File: src/rtl/pipeline_hazard_ctrl_pkg.sv
// Shared encodings and helpers for the pipeline hazard controller and the
// E-stage mult/div datapath.
package pipeline_hazard_ctrl_pkg;

  // Tuse: cycles after D until a source operand is consumed
  localparam logic [1:0] TUSE_D    = 2'd0;
  localparam logic [1:0] TUSE_E    = 2'd1;
  localparam logic [1:0] TUSE_M    = 2'd2;
  localparam logic [1:0] TUSE_NONE = 2'd3;

  // Tnew: cycles after entering E until the result exists
  localparam logic [1:0] TNEW_PC8  = 2'd0;
  localparam logic [1:0] TNEW_ALU  = 2'd1;
  localparam logic [1:0] TNEW_LOAD = 2'd2;

  // D-stage forward source selects
  typedef enum logic [1:0] {
    FWD_RF = 2'd0,
    FWD_E  = 2'd1,
    FWD_M  = 2'd2,
    FWD_W  = 2'd3
  } fwd_sel_t;

  // Default mult/div occupancy after issue from E
  localparam int unsigned DEF_MULT_CYCLES = 5;
  localparam int unsigned DEF_DIV_CYCLES  = 10;

  // A source stalls when a producer in E or M will not have its result ready
  // by the time the consumer needs it. W always has its result.
  function automatic logic src_hazard(
    input logic [4:0] src,
    input logic [1:0] tuse,
    input logic [4:0] wa_e,
    input logic [1:0] tnew_e,
    input logic [4:0] wa_m,
    input logic [1:0] tnew_m
  );
    logic hit;
    hit = 1'b0;
    if (src != 5'd0 && tuse != TUSE_NONE) begin
      if (src == wa_e && tnew_e > tuse) hit = 1'b1;
      if (src == wa_m && tnew_m > tuse) hit = 1'b1;
    end
    return hit;
  endfunction

  // Youngest matching producer decides; a not-yet-ready youngest match
  // yields RF because the stall covers that case.
  function automatic fwd_sel_t fwd_select(
    input logic [4:0] src,
    input logic [4:0] wa_e,
    input logic [1:0] tnew_e,
    input logic [4:0] wa_m,
    input logic [1:0] tnew_m,
    input logic [4:0] wa_w
  );
    fwd_sel_t sel;
    sel = FWD_RF;
    if (src != 5'd0) begin
      if (src == wa_e) begin
        if (tnew_e == 2'd0) sel = FWD_E;
      end else if (src == wa_m) begin
        if (tnew_m == 2'd0) sel = FWD_M;
      end else if (src == wa_w) begin
        sel = FWD_W;
      end
    end
    return sel;
  endfunction

endpackage

File: src/rtl/pipeline_hazard_ctrl_md_busy_counter.sv
// Mult/div occupancy counter: loads on issue from E, counts down to idle.
module md_busy_counter
  import pipeline_hazard_ctrl_pkg::*;
#(
  parameter int unsigned MULT_CYCLES = DEF_MULT_CYCLES,
  parameter int unsigned DIV_CYCLES  = DEF_DIV_CYCLES,
  parameter int unsigned CNT_W       = 4
) (
  input  logic clk,
  input  logic reset,
  input  logic start,
  input  logic is_div,
  output logic busy
);

  logic [CNT_W-1:0] count;

  // Load on an accepted start, otherwise count down while occupied
  always_ff @(posedge clk) begin
    if (reset) begin
      count <= '0;
    end else if (count != '0) begin
      count <= count - 1'b1;
    end else if (start) begin
      count <= is_div ? CNT_W'(DIV_CYCLES) : CNT_W'(MULT_CYCLES);
    end
  end

  assign busy = (count != '0);

endmodule

File: src/rtl/pipeline_hazard_ctrl.sv
// Stall/flush/forward controller for the 5-stage pipeline. Keeps a shadow
// scoreboard of E/M/W destinations and Tnew, compares it with the D-stage
// Tuse requirements, and tracks mult/div occupancy.
module pipeline_hazard_ctrl
  import pipeline_hazard_ctrl_pkg::*;
#(
  parameter int unsigned MULT_CYCLES = DEF_MULT_CYCLES,
  parameter int unsigned DIV_CYCLES  = DEF_DIV_CYCLES,
  parameter int unsigned CNT_W       = 4
) (
  input  logic       clk,
  input  logic       reset,
  input  logic [4:0] rs_d,
  input  logic [4:0] rt_d,
  input  logic [1:0] tuse_rs_d,
  input  logic [1:0] tuse_rt_d,
  input  logic [4:0] wa_d,
  input  logic [1:0] tnew_d,
  input  logic       md_use_d,
  input  logic       md_start_e,
  input  logic       md_is_div_e,
  output logic       stall_pc,
  output logic       stall_d,
  output logic       flush_e,
  output logic [1:0] fwd_rs_d,
  output logic [1:0] fwd_rt_d,
  output logic       md_busy
);

  logic [4:0] wa_e, wa_m, wa_w;
  logic [1:0] tnew_e, tnew_m;
  logic       hazard_rs, hazard_rt, md_stall, stall, busy;
  fwd_sel_t   fwd_rs, fwd_rt;

  md_busy_counter #(
    .MULT_CYCLES (MULT_CYCLES),
    .DIV_CYCLES  (DIV_CYCLES),
    .CNT_W       (CNT_W)
  ) u_md_busy_counter (
    .clk    (clk),
    .reset  (reset),
    .start  (md_start_e),
    .is_div (md_is_div_e),
    .busy   (busy)
  );

  // Shadow scoreboard: advances with the pipeline, bubble into E on stall
  always_ff @(posedge clk) begin
    if (reset) begin
      wa_e   <= '0;
      tnew_e <= '0;
      wa_m   <= '0;
      tnew_m <= '0;
      wa_w   <= '0;
    end else begin
      wa_e   <= stall ? '0 : wa_d;
      tnew_e <= stall ? '0 : tnew_d;
      wa_m   <= wa_e;
      tnew_m <= (tnew_e == 2'd0) ? 2'd0 : tnew_e - 2'd1;
      wa_w   <= wa_m;
    end
  end

  // Hazard detection and forward selection against the scoreboard
  always_comb begin
    hazard_rs = src_hazard(rs_d, tuse_rs_d, wa_e, tnew_e, wa_m, tnew_m);
    hazard_rt = src_hazard(rt_d, tuse_rt_d, wa_e, tnew_e, wa_m, tnew_m);
    md_stall  = md_use_d & (busy | md_start_e);
    stall     = hazard_rs | hazard_rt | md_stall;
    fwd_rs    = fwd_select(rs_d, wa_e, tnew_e, wa_m, tnew_m, wa_w);
    fwd_rt    = fwd_select(rt_d, wa_e, tnew_e, wa_m, tnew_m, wa_w);
  end

  // Output drive, all forced low while reset is held
  always_comb begin
    stall_pc = 1'b0;
    stall_d  = 1'b0;
    flush_e  = 1'b0;
    fwd_rs_d = '0;
    fwd_rt_d = '0;
    md_busy  = 1'b0;
    if (!reset) begin
      stall_pc = stall;
      stall_d  = stall;
      flush_e  = stall;
      fwd_rs_d = fwd_rs;
      fwd_rt_d = fwd_rt;
      md_busy  = busy;
    end
  end

endmodule

File: config.mk
export PLATFORM = ihp-sg13g2
export DESIGN_NAME = pipeline_hazard_ctrl
export DESIGN_NICKNAME = d
export VERILOG_FILES = /design/src/rtl/pipeline_hazard_ctrl_pkg.sv /design/src/rtl/pipeline_hazard_ctrl_md_busy_counter.sv /design/src/rtl/pipeline_hazard_ctrl.sv
export SDC_FILE = /design/constraint.sdc
export NUM_CORES = 1
export LEC_CHECK = 0
export BUFFER_PORTS_ARGS = -buffer_cell sg13g2_buf_2
export CAP_MARGIN = 10
export CORE_MARGIN = 30
export CORE_UTILIZATION = 55
export CTS_CLUSTER_SIZE = 6
export DETAILED_ROUTE_END_ITERATION = 7
export HOLD_SLACK_MARGIN = 0.06
export PLACE_DENSITY = 0.87
export SLEW_MARGIN = 20
export SYNTH_ARGS = -nofsm -noshare
export SYNTH_HDL_FRONTEND = slang
export SYNTH_HIERARCHICAL = 1
export SYNTH_SLANG_ARGS = --single-unit
File: constraint.sdc
create_clock -name clk -period 1.5 [get_ports clk]
set_input_delay 0.225 -clock clk [delete_from_list [all_inputs] [get_ports clk]]
set_output_delay 0.225 -clock clk [all_outputs]
set_load 0.02 [all_outputs]
==> results.txt, run 1 <==
----------------------------------------------------
[Clock network]
  Clock tree from TritonCTS ... done
  Clk Latency, worst-skew pair ... 200 ps
  Number of buffers created by CTS ... 5
  Clock transition time at the flip-flop clock pins of the worst setup and hold paths ... 60 ps
  TritonCTS sink count ... 23
  Clock root cell ... sg13g2_buf_2
  Number of H-tree levels ... 2
  Deepest clock path buffer count ... 2

[Logic synthesis]
  Sequential fraction of the synthesis area ... 43.4%
  Top cell type by total area after synthesis ... sg13g2_dfrbpq_1
  Number of instances in the synthesized netlist ... 166
  Fraction of synthesized cell area taken by the top area cell type ... 43.4%
  Number of warnings issued by yosys ... 4
  Synthesized area per cell ... 15.7 sq um
  Dominant cells by area after synthesis ... sg13g2_dfrbpq_1, sg13g2_xor2_1, sg13g2_nor2b_1, sg13g2_nor4_1, sg13g2_xnor2_1
  Netlist cell types ... 29
  Cell Area, Synth ... 2600 sq um
  Register bit count reported by yosys ... 23

[Global routing]
  Pin count of the biggest net entering global routing ... 9
  Initial antenna violation count ... 0
  Total congestion overflow after global routing ... 0
  First-pass GRT wire length ... 7880 um
  Total track usage ... 4.38%
  Vias in the first global route ... 1254

[STA]
  Fraction of the cycle the final worst path needs ... 97.3%
  Rel. slew slack ... 90.4%
  Transition time of the tightest slew-check pin ... 241 ps
  Time the final worst path needs with I/O delays and setup ... 1460 ps
  Max Fclk ... 0.685 GHz
  Hold WS ... 180 ps
  Setup clock skew after layout ... 8.74 ps
  Slew Viols, Final ... 0
  Setup-violating endpoint count in the final report ... 0
  Setup repair after global routing missed its margin ... yes
  Max-fanout violation count ... 0
  Final Hold Viols ... 0
  Crit path setup slack, layout ... 40.3 ps

[Power]
  IR Drop Worst-Case VDD ... 5.63 mV
  Switching fraction of total power ... 20.0%
  Internal power consumption ... 0.00105 W
  Clock power frac ... 14.3%
  Total leakage power ... 103 nW
  Share of total power in combinational logic ... 17.2%
  Net Switching ... 0.000263 W
  Seq pwr share ... 68.5%
  Total power per unit cell area ... 413 nW/um^2

[Place]
  Routability-driven placement congestion ratio ... 0.523
  Placement Setup Slack ... 7.67 ps
  Port buffer count ... 33
  Detailed Place HPWL ... 4370 um
  Placed Instances ... 221
  Total placed instance area ... 3060 sq um

[Route]
  Remaining antenna violation count ... 0
  Uppermost layer routed ... Metal4
  Remaining design rule violation count ... 0
  Overall via count from detail_route ... 1266
  Number of design-rule violations left by the first detailed-router iteration ... 58
  Length of routed Metal3 wiring ... 2330 um
  Average wire per standard cell ... 22.8 um
  Total detailed-routing wirelength ... 5270 um
  Sum of routed wire segments on Metal2 ... 2810 um
  Detailed-route vias per instance ... 5.48
  Detailed Routing Iterations Pass 1 ... 4
  Detailed-routed wire length on Metal4 ... 132 um

[Worst hold path]
  Depth of the worst hold-timing path ... 3
  Start point of the worst hold path ... wa_d[4]
  Hold/Removal Path Class ... in2reg

[Critical path]
  Critical path data required time ... 1270 ps
  Worst Reg-to-Reg Cells ... 6
  Startpoint type of the worst setup path ... flop
  Endpoint type of the worst setup path ... primary output
  Kind of critical path ... reg2out
  Crit path max fanout ... 3
  WP data arrival ... 1230 ps
  Crit path from ... wa_m[4]
  Reg2Reg Launch Point ... u_md_busy_counter/count[2]

[Layout]
  Filler-free cell count of the finished design ... 231
  Share of layout cells above drive strength 1 ... 24.7%
  Post-layout utilization of the core ... 68.9%
  Number of fillers in the final layout ... 238
  Antenna Cells ... 0
  Layout overhead on the synthesized area ... 22.9%
  Fin area ... 3190 sq um
  Most common cell after layout, fill and taps aside ... sg13g2_buf_2
  Net count, final ... 258
  Commonest non-fill, non-tap cells in the layout ... sg13g2_buf_2, sg13g2_xor2_1, sg13g2_tiehi

[Floorplan]
  Die outline area ... 16600 sq um
  Core footprint ... 4640 sq um
  Starting Density ... 56.0%
  Number of I/O pins ... 34
  Number of tap instances ... 0
  Die Span X ... 129 um
  Row count ... 18
  Chip height ... 129 um

[Job]
  Number of max-cap violations ... 0

[Outcome]
  Outcome ... finished clean

----------------------------------------------------
[registers in the layout, indices dropped and copies added (netlist names)]
| name | flops |
|---|---|
| tnew_e | 2 |
| tnew_m | 2 |
| u_md_busy_counter/count | 4 |
| wa_e | 5 |
| wa_m | 5 |
| wa_w | 5 |
[area by class of cell]
class / count / area [sq um] / share of cell area (%)
inverter: 12 / 67.1 / 2.10
clock inverter: 1 / 5.44 / 0.170
clock buffer: 5 / 45.4 / 1.42
sequential: 23 / 1140 / 35.6
timing repair buffer: 42 / 365 / 11.4
tie: 23 / 167 / 5.23
multi-input combinational: 125 / 1410 / 44.0
[worst paths after layout]
check / slack [ps] / endpoint
worst max register to register: 250 / tnew_e[0]
worst min register to register: 290 / u_md_busy_counter/count[0]
worst min-delay path: 180 / wa_e[4]
worst max-delay path: 40 / flush_e
[cell usage after synthesis]
cell type	count
sg13g2_xor2_1	24
sg13g2_dfrbpq_1	23
sg13g2_nor2b_1	16
sg13g2_inv_1	11
sg13g2_nand2_1	9
sg13g2_nand2b_1	8
sg13g2_nor3_1	8
sg13g2_nor4_1	8
sg13g2_o21ai_1	7
sg13g2_xnor2_1	6
sg13g2_a21oi_1	5
sg13g2_nand4_1	5
sg13g2_nor2_1	5
sg13g2_and2_1	4
sg13g2_buf_1	4
sg13g2_or2_1	4
sg13g2_a221oi_1	3
sg13g2_nand3_1	3
sg13g2_nand3b_1	2
sg13g2_tiehi	2
sg13g2_a21o_1	1
sg13g2_a21oi_2	1
sg13g2_a22oi_1	1
sg13g2_and3_1	1
sg13g2_inv_2	1
sg13g2_nor2_2	1
sg13g2_nor3_2	1
sg13g2_nor4_2	1
sg13g2_or3_2	1
[power groups by stage]
stage	registers [W]	logic, W	clock network, W
CTS	0.000898	0.000213	0.000197
finish	0.000902	0.000226	0.000189
global route	0.000904	0.000245	0.000217
global placement	0.000913	0.000206	0
detailed placement	0.000914	0.000210	0
floorplan	0.000905	0.000144	0
[per-layer routing]
metal	vias up	track usage, %
Metal2	558	11.1
Metal3	29	6.90
Metal1	679	-
Metal4	0	0
Metal5	-	0
[through the flow]
step / setup TNS [ps] / power [W]
5_1_grt: -224 / 0.00137
4_1_cts: 0 / 0.00131
6_report: 0 / 0.00132
3_5_place_dp: 0 / 0.00112
2_1_floorplan: 0 / 0.00105
3_3_place_gp: 0 / 0.00112
[worst max-delay path, cell delays in order, from the launching register on]
cell and delay [ps]:
sg13g2_dfrbpq_1 220, sg13g2_xor2_1 130, sg13g2_nor3_2 150, sg13g2_nand4_1 180, sg13g2_a21o_1 160, sg13g2_a21oi_2 80
sg13g2_buf_2 130
[cell families (layout without fill, tap and decap cells)]
logic type	after synthesis	in the layout	synth area share, %
AO/OA/AOI/OAI	18	18	7.33
buffers and inverters	16	60	3.70
AND/OR/NAND/NOR	77	77	28.3
flip-flops	23	23	43.4
XOR/XNOR	30	30	16.8
other	2	23	0.559
[what timing repair did]
action	in CTS	in global routing
endpoints found under the hold margin	0	0
hold buffers	0	0
resized for setup	2	11
pin swaps	3	7
setup buffers	1	3
setup endpoints to repair	4	6
No activity file was read; power rests on OpenSTA's default activity.
==> inputs of run 2 (changes only) <==
RECOVER_POWER = 100   (was not set)
clock period = 1.67 ns   (was 1.5 ns; I/O delays follow)
==> results.txt, run 2 (synthesized netlist as in run 1, its figures left out) <==
----------------------------------------------------
[STA]
  Max-fanout violation count ... 0 (unchanged)
  Fraction of the cycle the final worst path needs ... 95.2%
  Time the final worst path needs with I/O delays and setup ... 1590 ps
  Transition time of the tightest slew-check pin ... 236 ps (-4.41 ps)
  Crit path setup slack, layout ... 80.0 ps (+39.7 ps)
  Total negative slack ... 0 ps (unchanged)
  Final Hold Viols ... 0 (unchanged)
  Slew Viols, Final ... 0 (unchanged)
  Setup-violating endpoint count in the final report ... 0 (unchanged)
  Hold WS ... 194 ps (+14.8 ps)
  Rel. slew slack ... 90.6% (+0.18 points)
  Setup clock skew after layout ... 6.31 ps (-2.43 ps)
  Max Fclk ... 0.629 GHz

[Layout]
  Net count, final ... 254 (-1.6%)
  Antenna Cells ... 0 (unchanged)
  Most common cell after layout, fill and taps aside ... sg13g2_buf_2
  Post-layout utilization of the core ... 67.3% (-1.6 points)
  Commonest non-fill, non-tap cells in the layout ... sg13g2_buf_2, sg13g2_xor2_1, sg13g2_dfrbpq_1, sg13g2_tiehi, sg13g2_nor2b_1
  Share of layout cells above drive strength 1 ... 18.1% (-6.6 points)
  Layout overhead on the synthesized area ... 20.0%
  Regs by FF count ... wa_e: 5 flops, wa_m: 5 flops, wa_w: 5 flops

[Route]
  Length of routed Metal3 wiring ... 2310 um (-1.2%)
  Detailed Routing Iterations Pass 1 ... 4 (unchanged)
  Remaining design rule violation count ... 0 (unchanged)
  Remaining antenna violation count ... 0 (unchanged)
  Number of design-rule violations left by the first detailed-router iteration ... 40 (-31%)
  Uppermost layer routed ... Metal4
  Detailed-route vias per instance ... 5.41 (-1.4%)
  Total detailed-routing wirelength ... 5130 um (-2.7%)
  Overall via count from detail_route ... 1227 (-3.1%)
  Average wire per standard cell ... 22.6 um (-1.0%)
  Detailed-routed wire length on Metal4 ... 79 um (-40%)
  Sum of routed wire segments on Metal2 ... 2740 um (-2.3%)

[Critical path]
  Reg2Reg Launch Point ... u_md_busy_counter/count[1]
  Cells along the critical path ... xor2_1 -> nor3_2 -> nand4_1 -> a21o_1 -> a21oi_1 -> buf_2
  Crit path max-delay family ... simple AND/OR/NAND/NOR gates
  Critical path data required time ... 1420 ps (+150 ps)
  Flop-to-flop setup slack ... 380 ps (+130 ps)
  Endpoint type of the worst setup path ... primary output
  Worst reg2reg path endpoint ... wa_e[0]
  WP buf/inv ... 1 (unchanged)
  Startpoint type of the worst setup path ... flop
  Number of stages on the worst setup path ... 6 (unchanged)
  Crit path max fanout ... 3 (unchanged)
  Slowest stage delay, CP ... 230 ps (about the same)
  WP data arrival ... 1340 ps (+110 ps)
  CP endpoint ... stall_d
  Worst Reg-to-Reg Cells ... 6 (unchanged)
  Library cell contributing the largest single delay on the critical path ... sg13g2_dfrbpq_1
  Crit path from ... wa_e[4]
  Kind of critical path ... reg2out

[Clock network]
  Number of buffers created by CTS ... 5 (unchanged)
  TritonCTS sink count ... 23 (unchanged)
  Clock transition time at the flip-flop clock pins of the worst setup and hold paths ... 60 ps (about the same)
  Clk Latency, worst-skew pair ... 210 ps (about the same)
  Number of buffers inserted by hold repair at cts ... 0 (unchanged)
  Clock tree from TritonCTS ... done
  Number of H-tree levels ... 2 (unchanged)
  Clock root cell ... sg13g2_buf_2
  Deepest clock path buffer count ... 2 (unchanged)

[Global routing]
  Initial antenna violation count ... 0 (unchanged)
  Total congestion overflow after global routing ... 0 (unchanged)
  Vias in the first global route ... 1252 (-0.16%)
  Pin count of the biggest net entering global routing ... 9 (unchanged)
  Total track usage ... 4.31% (-0.075 points)
  First-pass GRT wire length ... 7790 um (-1.1%)

[Worst hold path]
  Hold/Removal Path Class ... in2reg
  Start point of the worst hold path ... wa_d[4]

[Place]
  Detailed Place HPWL ... 4320 um (-1.1%)
  Port buffer count ... 33 (unchanged)
  Placement Setup Slack ... 121 ps (+113 ps)
  Routability-driven placement congestion ratio ... 0.537 (+2.7%)

[Job]
  Number of max-cap violations ... 0 (unchanged)

[Outcome]
  Outcome ... finished clean

[Floorplan]
  Row count ... 18 (unchanged)
  Number of tap instances ... 0 (unchanged)
  Starting Density ... 56.0% (unchanged)
  Die Span X ... 129 um (unchanged)
  Die outline area ... 16600 sq um (unchanged)
  Chip height ... 129 um (unchanged)
  Number of I/O pins ... 34 (unchanged)
  Core footprint ... 4640 sq um (unchanged)

[Power]
  Total leakage power ... 104 nW (+0.26%)
  Total power per unit cell area ... 376 nW/um^2 (-8.9%)
  IR Drop Worst-Case VDD ... 4.28 mV (-24%)

----------------------------------------------------
run 2: cell count changes in the layout (fill, tap and decap cells not counted), sizes merged:
cell  delta
buf      -4
run 2: tightest hold or removal path, stage by stage:
cell and delay, ps:
sg13g2_buf_2 60, sg13g2_inv_1 30, sg13g2_nor4_1 30
run 2: routing by layer:
layer | GRT usage (%) | vias to the layer above
Metal1 | - | 671
Metal4 | 0 | 0
Metal2 | 10.7 | 536
Metal3 | 6.97 | 20
Metal5 | 0 | -
run 2: layout make-up:
type	instances	area, sq um
clock buffer	5	45.4
clock inverter	1	5.44
fill	258	1520
inverter	12	67.1
multi-input combinational	125	1380
sequential	23	1130
tie	23	167
timing repair buffer	38	325
run 2: worst min-delay path by stage:
stage / endpoint / slack [ps] / depth (start not counted)
3_5_place_dp: wa_w[4] / 310 / 1
4_1_cts: wa_e[4] / 190 / 3
6_report: wa_e[4] / 190 / 3
5_1_grt: wa_e[1] / 180 / 3
2_1_floorplan: tnew_m[0] / 260 / 1
3_3_place_gp: wa_w[2] / 300 / 1
run 2: power breakdown:
part	internal [W]	switching, W
Sequential	0.000783	0.0000241
Combinational	0.0000927	0.0000992
Clock	0.0000616	0.000112
run 2: per-stage QoR:
stage                     instance area [sq um]  instances  power (W)
after detailed placement                   3040        219    0.00101
after global placement                     3040        219    0.00100
after global routing                       3120        227    0.00122
after floorplan                            2750        187   0.000942
after CTS                                  3090        225    0.00117
final                                      3120        227    0.00117
run 2: repair_timing:
action	4_1_cts	5_1_grt
setup endpoints to repair	0	3
setup buffers	0	2
resized for setup	0	3
==> inputs of run 3 (changes only) <==
CTS_BUF_LIST = sg13g2_buf_16   (was not set)
==> results.txt, run 3 (synthesized netlist as in run 1, its figures left out) <==
----------------------------------------------------
[Outcome]
  Outcome ... finished clean

[Clock network]
  Quantity of gates resized following cts ... 0 (unchanged)
  Number of H-tree levels ... 2 (unchanged)
  Number of buffers created by CTS ... 5 (unchanged)
  Clk Latency, worst-skew pair ... 130 ps (-80 ps)
  Clock root cell ... sg13g2_buf_16
  Deepest clock path buffer count ... 2 (unchanged)
  Count of buffers added by post-CTS timing repair for setup ... 0 (unchanged)
  Number of buffers inserted by hold repair at cts ... 0 (unchanged)
  Clock tree from TritonCTS ... done
  TritonCTS sink count ... 23 (unchanged)
  Clock transition time at the flip-flop clock pins of the worst setup and hold paths ... 20 ps (-40 ps)

[Job]
  Number of max-cap violations ... 0 (unchanged)

[Route]
  Length of routed Metal3 wiring ... 2280 um (-1.3%)
  Remaining design rule violation count ... 0 (unchanged)
  Remaining antenna violation count ... 0 (unchanged)
  Total detailed-routing wirelength ... 5160 um (+0.62%)
  Average wire per standard cell ... 22.9 um (+1.5%)
  Detailed Routing Iterations Pass 1 ... 4 (unchanged)
  Number of design-rule violations left by the first detailed-router iteration ... 55 (+38%)
  Sum of routed wire segments on Metal2 ... 2810 um (+2.4%)
  Detailed-routed wire length on Metal4 ... 76 um (-3.8%)
  Detailed-route vias per instance ... 5.30 (-2.0%)
  Overall via count from detail_route ... 1192 (-2.9%)

[Critical path]
  Cells along the critical path ... xor2_1 -> nor3_1 -> nand4_1 -> a21o_1 -> a21oi_1 -> buf_2
  WP buf/inv ... 1 (unchanged)
  Slowest stage delay, CP ... 230 ps (about the same)
  Critical path data required time ... 1420 ps (about the same)
  Library cell contributing the largest single delay on the critical path ... sg13g2_nand4_1
  Crit path max-delay family ... simple AND/OR/NAND/NOR gates
  Crit path max fanout ... 3 (unchanged)
  WP data arrival ... 1330 ps (about the same)
  Kind of critical path ... reg2out
  Endpoint type of the worst setup path ... primary output
  Startpoint type of the worst setup path ... flop

[STA]
  Rel. slew slack ... 90.3% (-0.28 points)
  Setup-violating endpoint count in the final report ... 0 (unchanged)
  Transition time of the tightest slew-check pin ... 243 ps (+7.11 ps)
  Fraction of the cycle the final worst path needs ... 94.6% (-0.58 points)
  Total negative slack ... 0 ps (unchanged)
  Final Hold Viols ... 0 (unchanged)
  Time the final worst path needs with I/O delays and setup ... 1580 ps (-9.71 ps)
  Setup repair after global routing missed its margin ... no
  Slew Viols, Final ... 0 (unchanged)
  Setup clock skew after layout ... 0.864 ps (-5.45 ps)
  Max-fanout violation count ... 0 (unchanged)
  Max Fclk ... 0.633 GHz (+0.61%)

[Layout]
  Share of layout cells above drive strength 1 ... 16.0% (-2.1 points)
  Filler-free cell count of the finished design ... 225 (-0.88%)
  Number of fillers in the final layout ... 241 (-6.6%)
  Post-layout utilization of the core ... 70.2% (+2.9 points)
  Most common cell after layout, fill and taps aside ... sg13g2_buf_2
  Commonest non-fill, non-tap cells in the layout ... sg13g2_buf_2, sg13g2_xor2_1, sg13g2_dfrbpq_1, sg13g2_tiehi, sg13g2_nor2b_1
  Layout overhead on the synthesized area ... 25.3%
  Net count, final ... 252 (-0.79%)
  Regs by FF count ... wa_e: 5 flops, wa_m: 5 flops, wa_w: 5 flops
  Antenna Cells ... 0 (unchanged)

[Power]
  Total power per unit cell area ... 492 nW/um^2 (+31%)
  Total leakage power ... 102 nW (-1.3%)
  IR Drop Worst-Case VDD ... 7.41 mV (+73%)

[Floorplan]
  Core footprint ... 4640 sq um (unchanged)
  Die Span X ... 129 um (unchanged)
  Chip height ... 129 um (unchanged)
  Number of I/O pins ... 34 (unchanged)
  Starting Density ... 56.0% (unchanged)
  Number of tap instances ... 0 (unchanged)
  Row count ... 18 (unchanged)
  Die outline area ... 16600 sq um (unchanged)

[Global routing]
  Vias in the first global route ... 1263 (+0.88%)
  Pin count of the biggest net entering global routing ... 9 (unchanged)
  Total congestion overflow after global routing ... 0 (unchanged)
  Initial antenna violation count ... 0 (unchanged)
  Total track usage ... 4.40% (+0.094 points)
  First-pass GRT wire length ... 7930 um (+1.8%)

[Place]
  Detailed Place HPWL ... 4320 um (unchanged)
  Routability-driven placement congestion ratio ... 0.537 (unchanged)
  Port buffer count ... 33 (unchanged)
  Placed Instances ... 219 (unchanged)

[Worst hold path]
  Hold/Removal Path Class ... in2reg

----------------------------------------------------
-- run 3: cell types whose count changed in the layout (fill, tap and decap cells not counted), sizes merged --
| cell | delta |
|---|---|
| buf | -2 |
-- run 3: final cells by class --
type | instances | area (sq um) | area share, %
clock buffer | 5 | 227 | 6.97
clock inverter | 1 | 5.44 | 0.167
inverter | 12 | 67.1 | 2.06
multi-input combinational | 125 | 1350 | 41.6
sequential | 23 | 1130 | 34.6
tie | 23 | 167 | 5.13
timing repair buffer | 36 | 308 | 9.48
-- run 3: metrics by stage --
step	setup slack, ps	cell area, sq um	hold slack [ps]	power [W]
2_1_floorplan	257	2750	262	0.000942
3_3_place_gp	184	3040	296	0.00100
3_5_place_dp	121	3040	307	0.00101
4_1_cts	101	3270	263	0.00161
5_1_grt	11.9	3260	276	0.00165
6_report	89.7	3260	271	0.00160
-- run 3: power by group --
group	switching [W]	internal, W
Clock	0.000161	0.000437
Sequential	0.0000231	0.000791
Combinational	0.0000972	0.0000903
-- run 3: worst paths after layout --
check / start / to / slack [ps] / cells past startpoint
max reg2reg: u_md_busy_counter/count[1] / wa_e[0] / 300 / 6
max: wa_m[4] / stall_d / 90 / 6
min: wa_d[4] / wa_e[4] / 270 / 3
min reg2reg: tnew_e[0] / tnew_m[0] / 310 / 1
-- run 3: worst min-delay path: stages --
cell and delay (ps):
sg13g2_buf_2 60, sg13g2_inv_1 30, sg13g2_nor4_1 30
-- run 3: routing by layer --
layer | up-vias | global-route usage, % | share of wire (%)
Metal1 | 669 | - | -
Metal2 | 505 | 10.8 | 54
Metal3 | 18 | 7.23 | 44
Metal4 | 0 | 0 | 1.5
Metal5 | - | 0 | 0
